File: config.mk
export PLATFORM = ihp-sg13g2
export DESIGN_NAME = iq_tone_gen
export DESIGN_NICKNAME = d
export VERILOG_FILES = /design/src/rtl/iq_tone_gen.sv
export SDC_FILE = /design/constraint.sdc
export NUM_CORES = 1
export LEC_CHECK = 0
export ABC_AREA = 0
export BUFFER_PORTS_ARGS = -buffer_cell sg13g2_buf_2
export CAP_MARGIN = 20
export CORE_ASPECT_RATIO = 0.5
export CORE_UTILIZATION = 40
export DETAILED_ROUTE_END_ITERATION = 8
export GPL_TIMING_DRIVEN = 0
export PLACE_DENSITY_LB_ADDON = 0.25
export SKIP_CTS_REPAIR_TIMING = 1
export SYNTH_ARGS = -nofsm -noshare
export SYNTH_HDL_FRONTEND = slang
export SYNTH_SLANG_ARGS = --single-unit
File: constraint.sdc
create_clock -name clk -period 3.6 [get_ports clk]
set_input_delay 0 -clock clk [delete_from_list [all_inputs] [get_ports clk]]
set_output_delay 0 -clock clk [all_outputs]
set_load 0.01 [all_outputs]
File: src/rtl/iq_tone_gen.sv
// iq_tone_gen: quadrature test-tone source (phase accumulator + 16-entry sine LUT) feeding offset-binary I/Q codes.
// Latency: first beat is valid the cycle after start; all outputs come straight from registers.
// Backpressure: valid/ready; while valid && !ready the codes and phase hold. Build option IQ_TONE_IMPAIR_EN enables gain/phase imbalance.
module iq_tone_gen #(
  parameter int PHASE_W = 8,
  parameter int LEN_W   = 8
) (
  input  logic               clk,
  input  logic               RESET,
  input  logic               en,
  input  logic               start,
  input  logic [LEN_W-1:0]   burst_len,
  input  logic [PHASE_W-1:0] freq_word,
  input  logic [2:0]         gain_adj,
  input  logic [1:0]         phase_skew,
  input  logic               out_ready,
  output logic               out_valid,
  output logic [3:0]         Ix_out,
  output logic [3:0]         Qx_out,
  output logic               busy,
  output logic               done
);

  typedef enum logic [1:0] {
    S_IDLE = 2'd0,
    S_RUN  = 2'd1,
    S_DONE = 2'd2
  } state_t;

  // Mid-scale code: what the sink sees while no tone is running.
  localparam logic [3:0] CODE_MID = 4'd8;

  state_t             state_q;
  logic [PHASE_W-1:0] phase_q, phase_d;
  logic [LEN_W-1:0]   count_q;
  logic               cont_q;
  logic               out_valid_q;
  logic [3:0]         ix_q, qx_q;
  logic               done_q;

  logic               accept;
  logic               start_ok;
  logic [3:0]         kidx_d;
  logic signed [2:0]  gain_s;
  logic [1:0]         skew_s;
  logic signed [3:0]  i_base, q_base, i_sat;
  logic signed [7:0]  i_ext, g_ext, i_prod, i_shift;
  logic [3:0]         ix_d, qx_d;

  assign accept   = out_valid_q && out_ready;
  assign start_ok = (state_q == S_IDLE) && start && en;

  // S[k] = round(7*sin(2*pi*k/16)), two's complement
  function automatic logic signed [3:0] sine_lut(input logic [3:0] k);
    logic signed [3:0] s;
    case (k)
      4'd0:    s = 4'h0;
      4'd1:    s = 4'h3;
      4'd2:    s = 4'h5;
      4'd3:    s = 4'h6;
      4'd4:    s = 4'h7;
      4'd5:    s = 4'h6;
      4'd6:    s = 4'h5;
      4'd7:    s = 4'h3;
      4'd8:    s = 4'h0;
      4'd9:    s = 4'hD;   // -3
      4'd10:   s = 4'hB;   // -5
      4'd11:   s = 4'hA;   // -6
      4'd12:   s = 4'h9;   // -7
      4'd13:   s = 4'hA;   // -6
      4'd14:   s = 4'hB;   // -5
      default: s = 4'hD;   // k=15: -3
    endcase
    return s;
  endfunction

  // Clamp a scaled sample back into the signed 4-bit range [-8, 7]
  function automatic logic signed [3:0] sat4(input logic signed [7:0] v);
    logic signed [3:0] r;
    if (v > 8'sd7)       r = 4'b0111;
    else if (v < -8'sd8) r = 4'b1000;
    else                 r = v[3:0];
    return r;
  endfunction

`ifdef IQ_TONE_IMPAIR_EN
  assign gain_s = gain_adj;
  assign skew_s = phase_skew;
`else
  // Ideal quadrature: trim inputs exist on the port list but have no effect.
  logic unused_impair;
  assign unused_impair = ^{gain_adj, phase_skew};
  assign gain_s = 3'sd0;
  assign skew_s = 2'd0;
`endif

  // Next phase: cleared on burst start, advanced only when a beat is taken
  always_comb begin
    phase_d = phase_q;
    if (start_ok)
      phase_d = '0;
    else if ((state_q == S_RUN) && accept)
      phase_d = phase_q + freq_word;
  end

  // Tone codes for the next phase, so the output registers load a fresh beat in one step
  always_comb begin
    kidx_d  = phase_d[PHASE_W-1 -: 4];
    i_base  = sine_lut(kidx_d + 4'd4);
    q_base  = sine_lut(kidx_d + {{2{skew_s[1]}}, skew_s});
    i_ext   = {{4{i_base[3]}}, i_base};
    g_ext   = 8'sd8 + {{5{gain_s[2]}}, gain_s};
    i_prod  = i_ext * g_ext;           // |7*11| fits in 8 signed bits
    i_shift = i_prod >>> 3;            // arithmetic shift = floor divide by 8
    i_sat   = sat4(i_shift);
    ix_d    = {~i_sat[3], i_sat[2:0]};
    qx_d    = {~q_base[3], q_base[2:0]};
  end

  // Burst FSM with registered handshake, code and status outputs
  always_ff @(posedge clk or posedge RESET) begin
    if (RESET) begin
      state_q     <= S_IDLE;
      phase_q     <= '0;
      count_q     <= '0;
      cont_q      <= 1'b0;
      out_valid_q <= 1'b0;
      ix_q        <= CODE_MID;
      qx_q        <= CODE_MID;
      done_q      <= 1'b0;
    end else begin
      done_q <= 1'b0;
      case (state_q)
        S_IDLE: begin
          if (start_ok) begin
            state_q     <= S_RUN;
            phase_q     <= phase_d;
            count_q     <= burst_len;
            cont_q      <= (burst_len == '0);
            out_valid_q <= 1'b1;
            ix_q        <= ix_d;
            qx_q        <= qx_d;
          end
        end
        S_RUN: begin
          if (!en) begin
            // Abort: drop valid next cycle, no completion pulse
            state_q     <= S_IDLE;
            out_valid_q <= 1'b0;
            ix_q        <= CODE_MID;
            qx_q        <= CODE_MID;
          end else if (accept) begin
            phase_q <= phase_d;
            if (!cont_q && (count_q == LEN_W'(1))) begin
              state_q     <= S_DONE;
              out_valid_q <= 1'b0;
              ix_q        <= CODE_MID;
              qx_q        <= CODE_MID;
              done_q      <= 1'b1;
            end else begin
              if (!cont_q)
                count_q <= count_q - LEN_W'(1);
              ix_q <= ix_d;
              qx_q <= qx_d;
            end
          end
        end
        S_DONE: begin
          state_q <= S_IDLE;
        end
        default: begin
          state_q     <= S_IDLE;
          out_valid_q <= 1'b0;
        end
      endcase
    end
  end

  assign out_valid = out_valid_q;
  assign Ix_out    = ix_q;
  assign Qx_out    = qx_q;
  assign busy      = (state_q != S_IDLE);
  assign done      = done_q;

endmodule
# Yosys cells after proc, flatten, opt, wreduce, memory -nomap -nowiden
# Memories as Yosys holds them, arrays and structs flattened.
# Index checks and enable logic that the tools add are counted.
[totals]
input_bits = 26
latchBits = 0
rom_bits = 128
mem_count = 2
regBits = 29
ram_bits = 0
elab_cells = 82
output_inout_bits = 11
[op_classes]
n_bitwise = 3
multipliers = 0
n_div = 0
addsub = 3
n_lt_le_gt_ge = 2
reduce_logical = 16
eq_ne = 10
shifts = 0
n_mux = 38
[mem_list]
columns = ["memory", "depth", "word_bits", "rd", "rd_ports_with_merged_regs", "write_ports", "line", "text"]
rows = [
  ["(name not given)", 16, 4, 1, 0, 0, "56", "case (k)"],
  ["(name not given)", 16, 4, 1, 0, 0, "56", ""],
]
[op_table]
columns = ["cell", "n"]
rows = [
  ["8-bit two-way mux", 10],
  ["4-bit two-way mux", 10],
  ["8-bit one-hot mux with 2 select lines", 2],
  ["4-bit one-hot mux with 2 select lines", 2],
  ["2-bit inequality test (second input constant)", 5],
  ["8-bit adder", 1],
  ["8-bit by 1-bit equality test with 1-bit output (second input constant)", 1],
  ["8-bit logical NOT", 1],
  ["1-bit two-way mux", 8],
  ["2-bit two-way mux", 4],
  ["4-bit AND reduction", 2],
  ["8-bit by 1-bit subtractor with 8-bit output (second input constant)", 1],
  ["3-bit AND reduction", 2],
  ["6-bit AND reduction", 1],
  ["1-bit logical AND", 5],
  ["4-bit by 3-bit adder with 4-bit output (second input constant)", 1],
  ["4-bit greater-than comparator (second input constant)", 1],
  ["4-bit < comparator (second input constant)", 1],
  ["2-bit one-hot mux with 2 select lines", 1],
  ["2-bit nonzero test", 2],
  ["3-bit by 2-bit inequality test with 1-bit output (second input constant)", 1],
  ["3-bit inequality test (second input constant)", 1],
  ["1-bit inverter", 3],
  ["1-bit one-hot mux with 3 select lines", 1],
  ["5 further kinds", 5],
]

# Depth between registers and ports, before layout
# Gate-level depths: netlist of the first run.
# An unclocked memory read counts as a cell.
[depth]
word_depth = 14
mapped_depth = 11
ltp_nobuf = 9

# Worst setup path after synthesis of the first run
# OpenSTA, ideal clock, no wires.
[synth_path]
path_kind = "register to register"
startpoint = "register phase_q[1]"
endpoint = "register qx_q[2] (netlist: Qx_out[2])"
arrival_ns = 1.621
period_less_slack_ns = 1.738
path_buffers = 1
path_stages_with_launch = 11
t_required_ns = 3.483
setup_slack_ns = 1.862
setup_time_ns = 0.117
cell_sequence = "dfrbpq_1 -> a22oi_1 -> o21ai_1 -> buf_4 -> a221oi_1 -> nor3_1 -> nor4_2 -> xnor2_1 -> nand2_2 -> a221oi_1 -> a21o_1"
[synth_between]
elab_chain_cells = 8
elab_cells_between_ends = 9
classes_between = "add/sub (1); mux (7); memory (1)"
[synth_lines]
columns = ["element", "line", "text"]
rows = [
  ["start, declared", "34", "logic [PHASE_W-1:0] phase_q, phase_d;"],
  ["start signal, assigned", "137", "phase_q <= phase_d;"],
  ["start signal, assigned", "153", "phase_q <= phase_d;"],
  ["8-bit adder (*)", "103", "phase_d = phase_q + freq_word;"],
  ["8-bit two-way mux (*)", "102", "else if ((state_q == S_RUN) && accept)"],
  ["8-bit two-way mux (*)", "100", "if (start_ok)"],
  ["memory 16 x 4 bit (*)", "n/a", ""],
  ["4-bit two-way mux", "154", "if (!cont_q && (count_q == LEN_W'(1))) begin"],
  ["4-bit two-way mux", "152", "end else if (accept) begin"],
  ["4-bit two-way mux", "146", "if (!en) begin"],
  ["4-bit one-hot mux with 2 select lines (*)", "133", "case (state_q)"],
  ["end signal, assigned", "142", "qx_q <= qx_d;"],
  ["end signal, assigned", "164", "qx_q <= qx_d;"],
  ["end, declared", "38", "logic [3:0] ix_q, qx_q;"],
]
# Mark *: on every way between the ends. The rest lies on a longest branch, timed or not. The select of a mux whose other input is x is not followed.
# A chain may end at the register's enable or synchronous reset.

# Final worst setup path of the first run
[layout_path]
startpoint = "register state_q[0]"
endpoint = "register qx_q[0] (netlist: Qx_out[0])"
[layout_between]
elab_chain_cells = 9
elab_cells_between_ends = 17
classes_between = "eq/ne (3); mux (7); reduce/logical (6); memory (1)"
[layout_lines]
columns = ["element", "line", "text"]
rows = [
  ["start, declared", "33", "state_t state_q;"],
  ["start signal, assigned", "123", "state_q <= S_IDLE;"],
  ["start signal, assigned", "136", "state_q <= S_RUN;"],
  ["start signal, assigned", "148", "state_q <= S_IDLE;"],
  ["2-bit by 1-bit equality test with 1-bit output or 2-bit logical NOT (tied branches)", "102, 133, 51", ""],
  ["1-bit logical AND (on tied branches)", "102, 51", ""],
  ["8-bit two-way mux or 1-bit logical AND (tied branches)", "102, 51", ""],
  ["8-bit two-way mux", "100", ""],
  ["memory 16 x 4 bit", "n/a", ""],
  ["4-bit two-way mux", "154", ""],
  ["4-bit two-way mux", "152", ""],
  ["4-bit two-way mux", "146", ""],
  ["4-bit one-hot mux with 2 select lines", "133", ""],
]
# Several ways; a longest one is shown, not always the timed one. The select of a mux whose other input is x is not followed.

==> results.py, run 1 <==
metrics = {
    "timing": {
        "rsz_0062_raised_after_global_routing": "false",
        "setup_tns_ps": 0,
        "setup_violations": 0,
        "final.period_utilization_pct": 61.2,
        "slew_headroom_pct": 82.9,
        "finalClockSkew_ps": 4.35,
        "post-route-min-period_ps": 2200,
        "final_max_slew_viol_count": 0,
        "max_clock_freq_ghz": 0.454,
        "timing_worst_slew_pin_value_ps": 428,
        "drv_fanout": 0,
        "report.final.hold_viol_count": 0,
    },
    "worst_setup_path": {
        "setup.worst_path.class": "flop to flop",
        "standard_cell_with_the_maximum_stage_delay_on_the_critical_path": "sg13g2_a221oi_1",
        "end_kind": "flop",
        "reg2reg_slack_ps": 1400,
        "crit_chain": "buf_2 -> buf_1 -> nor2b_2 -> nand2b_2 -> nor4_1 -> a221oi_1 -> a221oi_1 -> nor2_1 -> xnor2_1 -> mux2_1 -> o21ai_1",
        "cp_max_fo": 8,
        "critPathTopFamily": "simple AND/OR/NAND/NOR gates",
        "cp_data_arrival_time_ps": 2240,
        "slowest_stage_delay_cp_ps": 390,
        "rr_startpoint": "state_q[0]",
        "worstPathBufferInverterCount": 2,
        "critPathLaunchType": "flop",
        "r2r.worst_path.cells": 11,
        "critical_path.reg2reg.endpoint": "Qx_out[0]",
        "worst-endpoint-required_ps": 3640,
        "critical-path-top-cell-by-count": "sg13g2_a221oi_1",
    },
    "cts": {
        "clk_pin_slew_ps": 30,
        "cts-buffers-inserted": 9,
        "clock_sink_count": 29,
        "cts_tree": "built",
        "htree_levels": 3,
        "clockRootBuffer": "sg13g2_buf_8",
        "cts.path.max_buffers": 2,
        "insertion_delay_ps": 170,
    },
    "synth": {
        "synth_compound_gate_area_share_pct": 20.4,
        "yosysWarnings": 1,
        "post_synth_mux_area_share_pct": 3.36,
        "syn-num-nets": 368,
        "largest_family_of_logic_cells_by_synthesized_area": "simple AND/OR/NAND/NOR gates",
        "postSynthCellCount": 342,
        "synthMostInstantiatedCell": "sg13g2_o21ai_1",
        "post_synth_main_area_contributors": "sg13g2_dfrbpq_1, sg13g2_o21ai_1, sg13g2_nor2_1",
        "synth_top_flop_cell": "sg13g2_dfrbpq_1",
        "post-synth-top-area-cell": "sg13g2_dfrbpq_1",
        "seq_area_frac_synth_pct": 32.4,
        "ffs_latches_synth": 29,
        "synthSimpleGateAreaFrac_pct": 33.6,
        "yosys.area_share.xor_xnor_pct": 4.97,
        "netlist_cell_types": 35,
        "post-synth-top-area-fraction_pct": 32.4,
        "synth.top_cells.by_count": "sg13g2_o21ai_1, sg13g2_nor2_1, sg13g2_nand2_1",
        "synth_area_um2": 4380,
        "post_synth.cell_area_avg_um2": 12.8,
    },
    "pwr": {
        "comb_power_share_pct": 26.2,
        "peakVddDrop_v": 0.00240,
        "total_power_mw": 1.16,
        "power.static_leakage_nw": 365,
        "sw_frac_of_total_pct": 27.4,
        "switching_power_mw": 0.317,
        "powerDensity_nw_per_um2": 231,
        "pwr-share-seq_pct": 49.0,
        "cellInternalPower_mw": 0.840,
        "clock_power_share_pct": 24.7,
    },
    "grt": {
        "groute.usage.overall_pct": 6.55,
        "overflow": 0,
        "grt_pass1_wl_um": 15700,
        "maximum_number_of_pins_on_one_net_before_global_route_repair": 9,
        "antenna_found_initial": 0,
        "grt_pass1_vias": 2620,
    },
    "floorplanning": {
        "start_util_pct": 41.4,
        "die_area_um2": 19900,
        "die-width_um": 183,
        "rows": 19,
        "chipHeight_um": 109,
        "floorplan.tapcells": 0,
        "design.core.area_um2": 10600,
        "io-pin-count": 37,
    },
    "placed_design": {
        "dp.cells": 390,
        "dp_hpwl_um": 7480,
        "port_buffers": 31,
        "globalplace.congestion": 0.446,
    },
    "drt": {
        "viasPerCell": 6.60,
        "detail_route.iter0.violations": 194,
        "via_count": 2653,
        "antenna_violating_nets_post_route": 0,
        "drt-pass1-iter-count": 4,
        "drt_drc_violations_left": 0,
        "drt_wl_total_um": 9490,
        "drt-wirelength-per-cell_um": 23.6,
    },
    "run_status": {
        "outcome": "completed",
    },
    "cells_and_area": {
        "layout-drive-gt1-share_pct": 12.7,
        "diodes_inserted": 0,
        "nNetsFinal": 427,
        "instances_no_fill": 402,
        "final_core_util_pct": 47.4,
        "area_growth_pct": 14.5,
        "fillers": 672,
    },
    "hold_path": {
        "hold_class": "primary input to flop",
        "hold_path.startpoint": "burst_len[0]",
        "timing.hold.worst_path_depth": 3,
        "holdPathEnd": "count_q[0]",
    },
    "job": {
        "drv_cap": 0,
    },
}
-- power groups by stage --
stage / Combinational, mW / Clock, mW / Sequential [mW]
after floorplan: 0.211 / 0 / 0.565
after global placement: 0.289 / 0 / 0.569
after CTS: 0.304 / 0.291 / 0.568
after detailed placement: 0.302 / 0 / 0.571
after global routing: 0.340 / 0.307 / 0.575
final: 0.304 / 0.286 / 0.568
-- sequential cells by signal, indices dropped and copies added (netlist names) --
name       flops
Ix_out         4
Qx_out         4
cont_q         1
count_q        8
done           1
out_valid      1
phase_q        8
state_q        2
-- placed cells by master, fill, tap and decap left out, types with 7 or more instances in the layout --
cell / count
sg13g2_inv_1: 22
sg13g2_nand2_1: 34
sg13g2_buf_1: 30
sg13g2_and2_1: 13
sg13g2_o21ai_1: 42
sg13g2_nor2_1: 36
sg13g2_a21oi_1: 27
sg13g2_nand4_1: 9
sg13g2_nor4_1: 11
sg13g2_dfrbpq_1: 29
sg13g2_buf_8: 9
sg13g2_a221oi_1: 11
sg13g2_nand3_1: 21
sg13g2_mux2_1: 7
sg13g2_xnor2_1: 12
sg13g2_nor3_1: 16
sg13g2_buf_2: 33
-- worst reg2reg max path, delay by kind of cell, from the launching register on --
| kind | cells | stage delay, ps |
|---|---|---|
| simple gates | 4 | 830 |
| compound gates | 3 | 550 |
| buf+inv | 2 | 230 |
| mux | 1 | 130 |
| xor+xnor | 1 | 150 |
| flops | 1 | 170 |
-- metal layers --
layer	vias to the layer above	wire [µm]	GRT usage (%)
Metal3	94	4440	10.9
Metal1	1360	-	-
Metal4	0	331	0
Metal2	1199	4720	15.8
Metal5	-	0	0
-- kinds of logic (layout without fill, tap and decap cells) --
kind of cell,count (synthesis),after routing
flops,29,29
compound gates,89,89
simple gates,166,166
mux,8,8
xor+xnor,15,15
buf+inv,35,95
-- stage by stage --
step                setup WS [ps]  area, µm²  hold WS [ps]
finish                       1400       5010          11.3
global placement             1580       4660           184
floorplan                    1860       4380           102
global route                 1200       5010          30.4
CTS                          1450       5010          7.02
detailed placement           1460       4780           186
-- area by class of cell --
type / count / area (µm²) / area share, %
plain buffers: 16 / 127 / 2.53
flip-flops and latches: 29 / 1420 / 28.3
multi-input cells: 278 / 2730 / 54.4
clock buffers: 9 / 212 / 4.23
clock inverters: 3 / 16.3 / 0.326
repair buffers: 48 / 405 / 8.07
inverters: 19 / 103 / 2.06
-- how the worst max path moves through the flow --
stage,depth (start not counted),end,slack (ps),startpoint
finish,11,Qx_out[0],1400,state_q[0]
global route,11,Ix_out[0],1200,state_q[0]
CTS,11,Qx_out[0],1450,state_q[0]
detailed placement,11,Qx_out[0],1460,state_q[0]
global placement,9,Qx_out[2],1580,phase_q[2]
floorplan,10,Qx_out[2],1860,phase_q[1]
Power figures use the tool's default switching activity.
==> run 2, diff against run 1 <==
Clock period 3.6 ns to 2.19 ns, I/O delays scaled along.
==> run 2 against run 1 <==
Effect of this change: setup slack got worse by 1200 ps; utilization increased by 0.77 points; clock skew increased by 0.72 ps; hold slack improved by 4.0 ps; flip-flop and latch count unchanged; power increased by 65%; register-to-register slack got worse by 1200 ps; sequential share of layout area decreased by 0.45 points; routed wire length increased by 1.6%; global-route usage unchanged; critical path type unchanged; highest routed layer unchanged.
==> results.py, run 2 (synthesized netlist as in run 1, its figures left out) <==
metrics = {
    "timing": {
        "slew_headroom_pct": 84.6,
        "rsz_0062_raised_after_global_routing": "false",
        "final.period_utilization_pct": 90.9,
        "report.final.hold_viol_count": 0,
        "finalClockSkew_ps": 5.07,
        "max_clock_freq_ghz": 0.502,
        "timing_worst_slew_pin_value_ps": 386,
        "final_max_slew_viol_count": 0,
        "drv_fanout": 0,
        "setup_tns_ps": 0,
        "setup_violations": 0,
        "post-route-min-period_ps": 1990,
    },
    "cells_and_area": {
        "seqCellArea_um2": 1420,
        "layout-drive-gt1-share_pct": 13.3,
        "area_of_combinational_cells_with_multiple_inputs_um2": 2730,
        "mostFrequentLayoutCell": "sg13g2_o21ai_1",
        "diodes_inserted": 0,
        "mostFrequentLayoutCells": "sg13g2_o21ai_1, sg13g2_buf_1, sg13g2_buf_2, sg13g2_nor2_1, sg13g2_nand2_1",
        "area_growth_pct": 16.3,
        "nNetsFinal": 437,
        "fillers": 668,
        "top_regs": "count_q (8), phase_q (8)",
    },
    "drt": {
        "drt_wl_total_um": 9650,
        "drt_drc_violations_left": 0,
        "detail_route.iter0.violations": 187,
        "viasPerCell": 6.59,
        "via_count": 2714,
        "drt-pass1-iter-count": 5,
        "drt-wirelength-per-cell_um": 23.4,
        "antenna_violating_nets_post_route": 0,
    },
    "cts": {
        "clk_pin_slew_ps": 30,
        "cts.path.max_buffers": 2,
        "cts-buffers-inserted": 9,
        "cts_tree": "built",
        "clock_sink_count": 29,
        "clockRootBuffer": "sg13g2_buf_8",
        "insertion_delay_ps": 170,
        "htree_levels": 3,
    },
    "floorplanning": {
        "start_util_pct": 41.4,
        "die-width_um": 183,
        "floorplan.tapcells": 0,
        "die_area_um2": 19900,
        "rows": 19,
        "design.core.area_um2": 10600,
        "io-pin-count": 37,
        "chipHeight_um": 109,
    },
    "hold_path": {
        "hold_class": "primary input to flop",
    },
    "worst_setup_path": {
        "worst-endpoint-required_ps": 2230,
        "setup.worst_path.class": "flop to flop",
        "slowest_stage_delay_cp_ps": 290,
        "critical-path-top-cell-by-count": "sg13g2_o21ai_1",
        "standard_cell_with_the_maximum_stage_delay_on_the_critical_path": "sg13g2_a221oi_1",
        "crit_chain": "a22oi_1 -> o21ai_1 -> buf_4 -> a221oi_1 -> nor3_1 -> nor4_2 -> xnor2_1 -> buf_2 -> mux2_2 -> mux2_1 -> o21ai_1",
        "end_kind": "flop",
        "reg2reg_slack_ps": 200,
        "cp_max_fo": 8,
        "critPathLaunchType": "flop",
        "cp_data_arrival_time_ps": 2030,
    },
    "grt": {
        "maximum_number_of_pins_on_one_net_before_global_route_repair": 9,
        "overflow": 0,
        "groute.usage.overall_pct": 6.55,
        "grt_pass1_vias": 2620,
        "grt_pass1_wl_um": 15700,
        "antenna_found_initial": 0,
    },
    "pwr": {
        "power.static_leakage_nw": 361,
        "total_power_mw": 1.91,
        "peakVddDrop_v": 0.00394,
        "powerDensity_nw_per_um2": 376,
    },
    "placed_design": {
        "globalplace.congestion": 0.446,
        "dp_hpwl_um": 7480,
        "port_buffers": 31,
    },
    "job": {
        "drv_cap": 0,
    },
    "run_status": {
        "outcome": "completed",
    },
}
==> run 2: worst max-delay path: cells and delay by family (launching register included) <==
family | cells | cell delay (ps)
mux | 2 | 270
flops | 1 | 220
xor+xnor | 1 | 180
simple gates | 2 | 370
buf+inv | 2 | 230
compound gates | 4 | 600
==> run 2: worst paths after layout <==
| check | start | to | depth (start not counted) |
|---|---|---|---|
| worst max register to register | phase_q[1] | Ix_out[2] | 11 |
| worst min-delay path | burst_len[0] | count_q[0] | 3 |
| worst max-delay path | phase_q[1] | Ix_out[2] | 11 |
| max in group asynchronous | RESET | phase_q[0] | 4 |
| worst min register to register | Qx_out[3] | Qx_out[3] | 2 |
| min in group asynchronous | RESET | Qx_out[2] | 3 |
==> run 2: power by group <==
part	internal [mW]	switching, mW
clock network	0.305	0.164
logic	0.214	0.300
registers	0.873	0.0594
total	1.39	0.523
==> run 2: routing by layer <==
layer / routed length (µm) / track usage, % / vias to the layer above
Metal5: 0 / 0 / -
Metal4: 561 / 0 / 0
Metal2: 4620 / 15.8 / 1219
Metal1: - / - / 1377
Metal3: 4470 / 10.9 / 118
==> run 2: area by class of cell <==
class,count,area share [%]
timing repair buffer,58,9.47
buffer,16,2.49
clock inverter,3,0.321
inverter,19,2.03
multi-input combinational,278,53.6
sequential,29,27.9
clock buffer,9,4.17
==> run 2: per-stage QoR <==
step	instance area [µm²]	instances	hold WS (ps)	util (%)	setup slack (ps)
6_report	5090	412	15.3	48.1	199
5_1_grt	5090	412	30.4	48.1	3.09
4_1_cts	5010	402	7.02	47.4	35.9
3_5_place_dp	4780	390	186	45.2	46.1
3_3_place_gp	4660	373	184	44.0	168
2_1_floorplan	4380	342	102	-	452
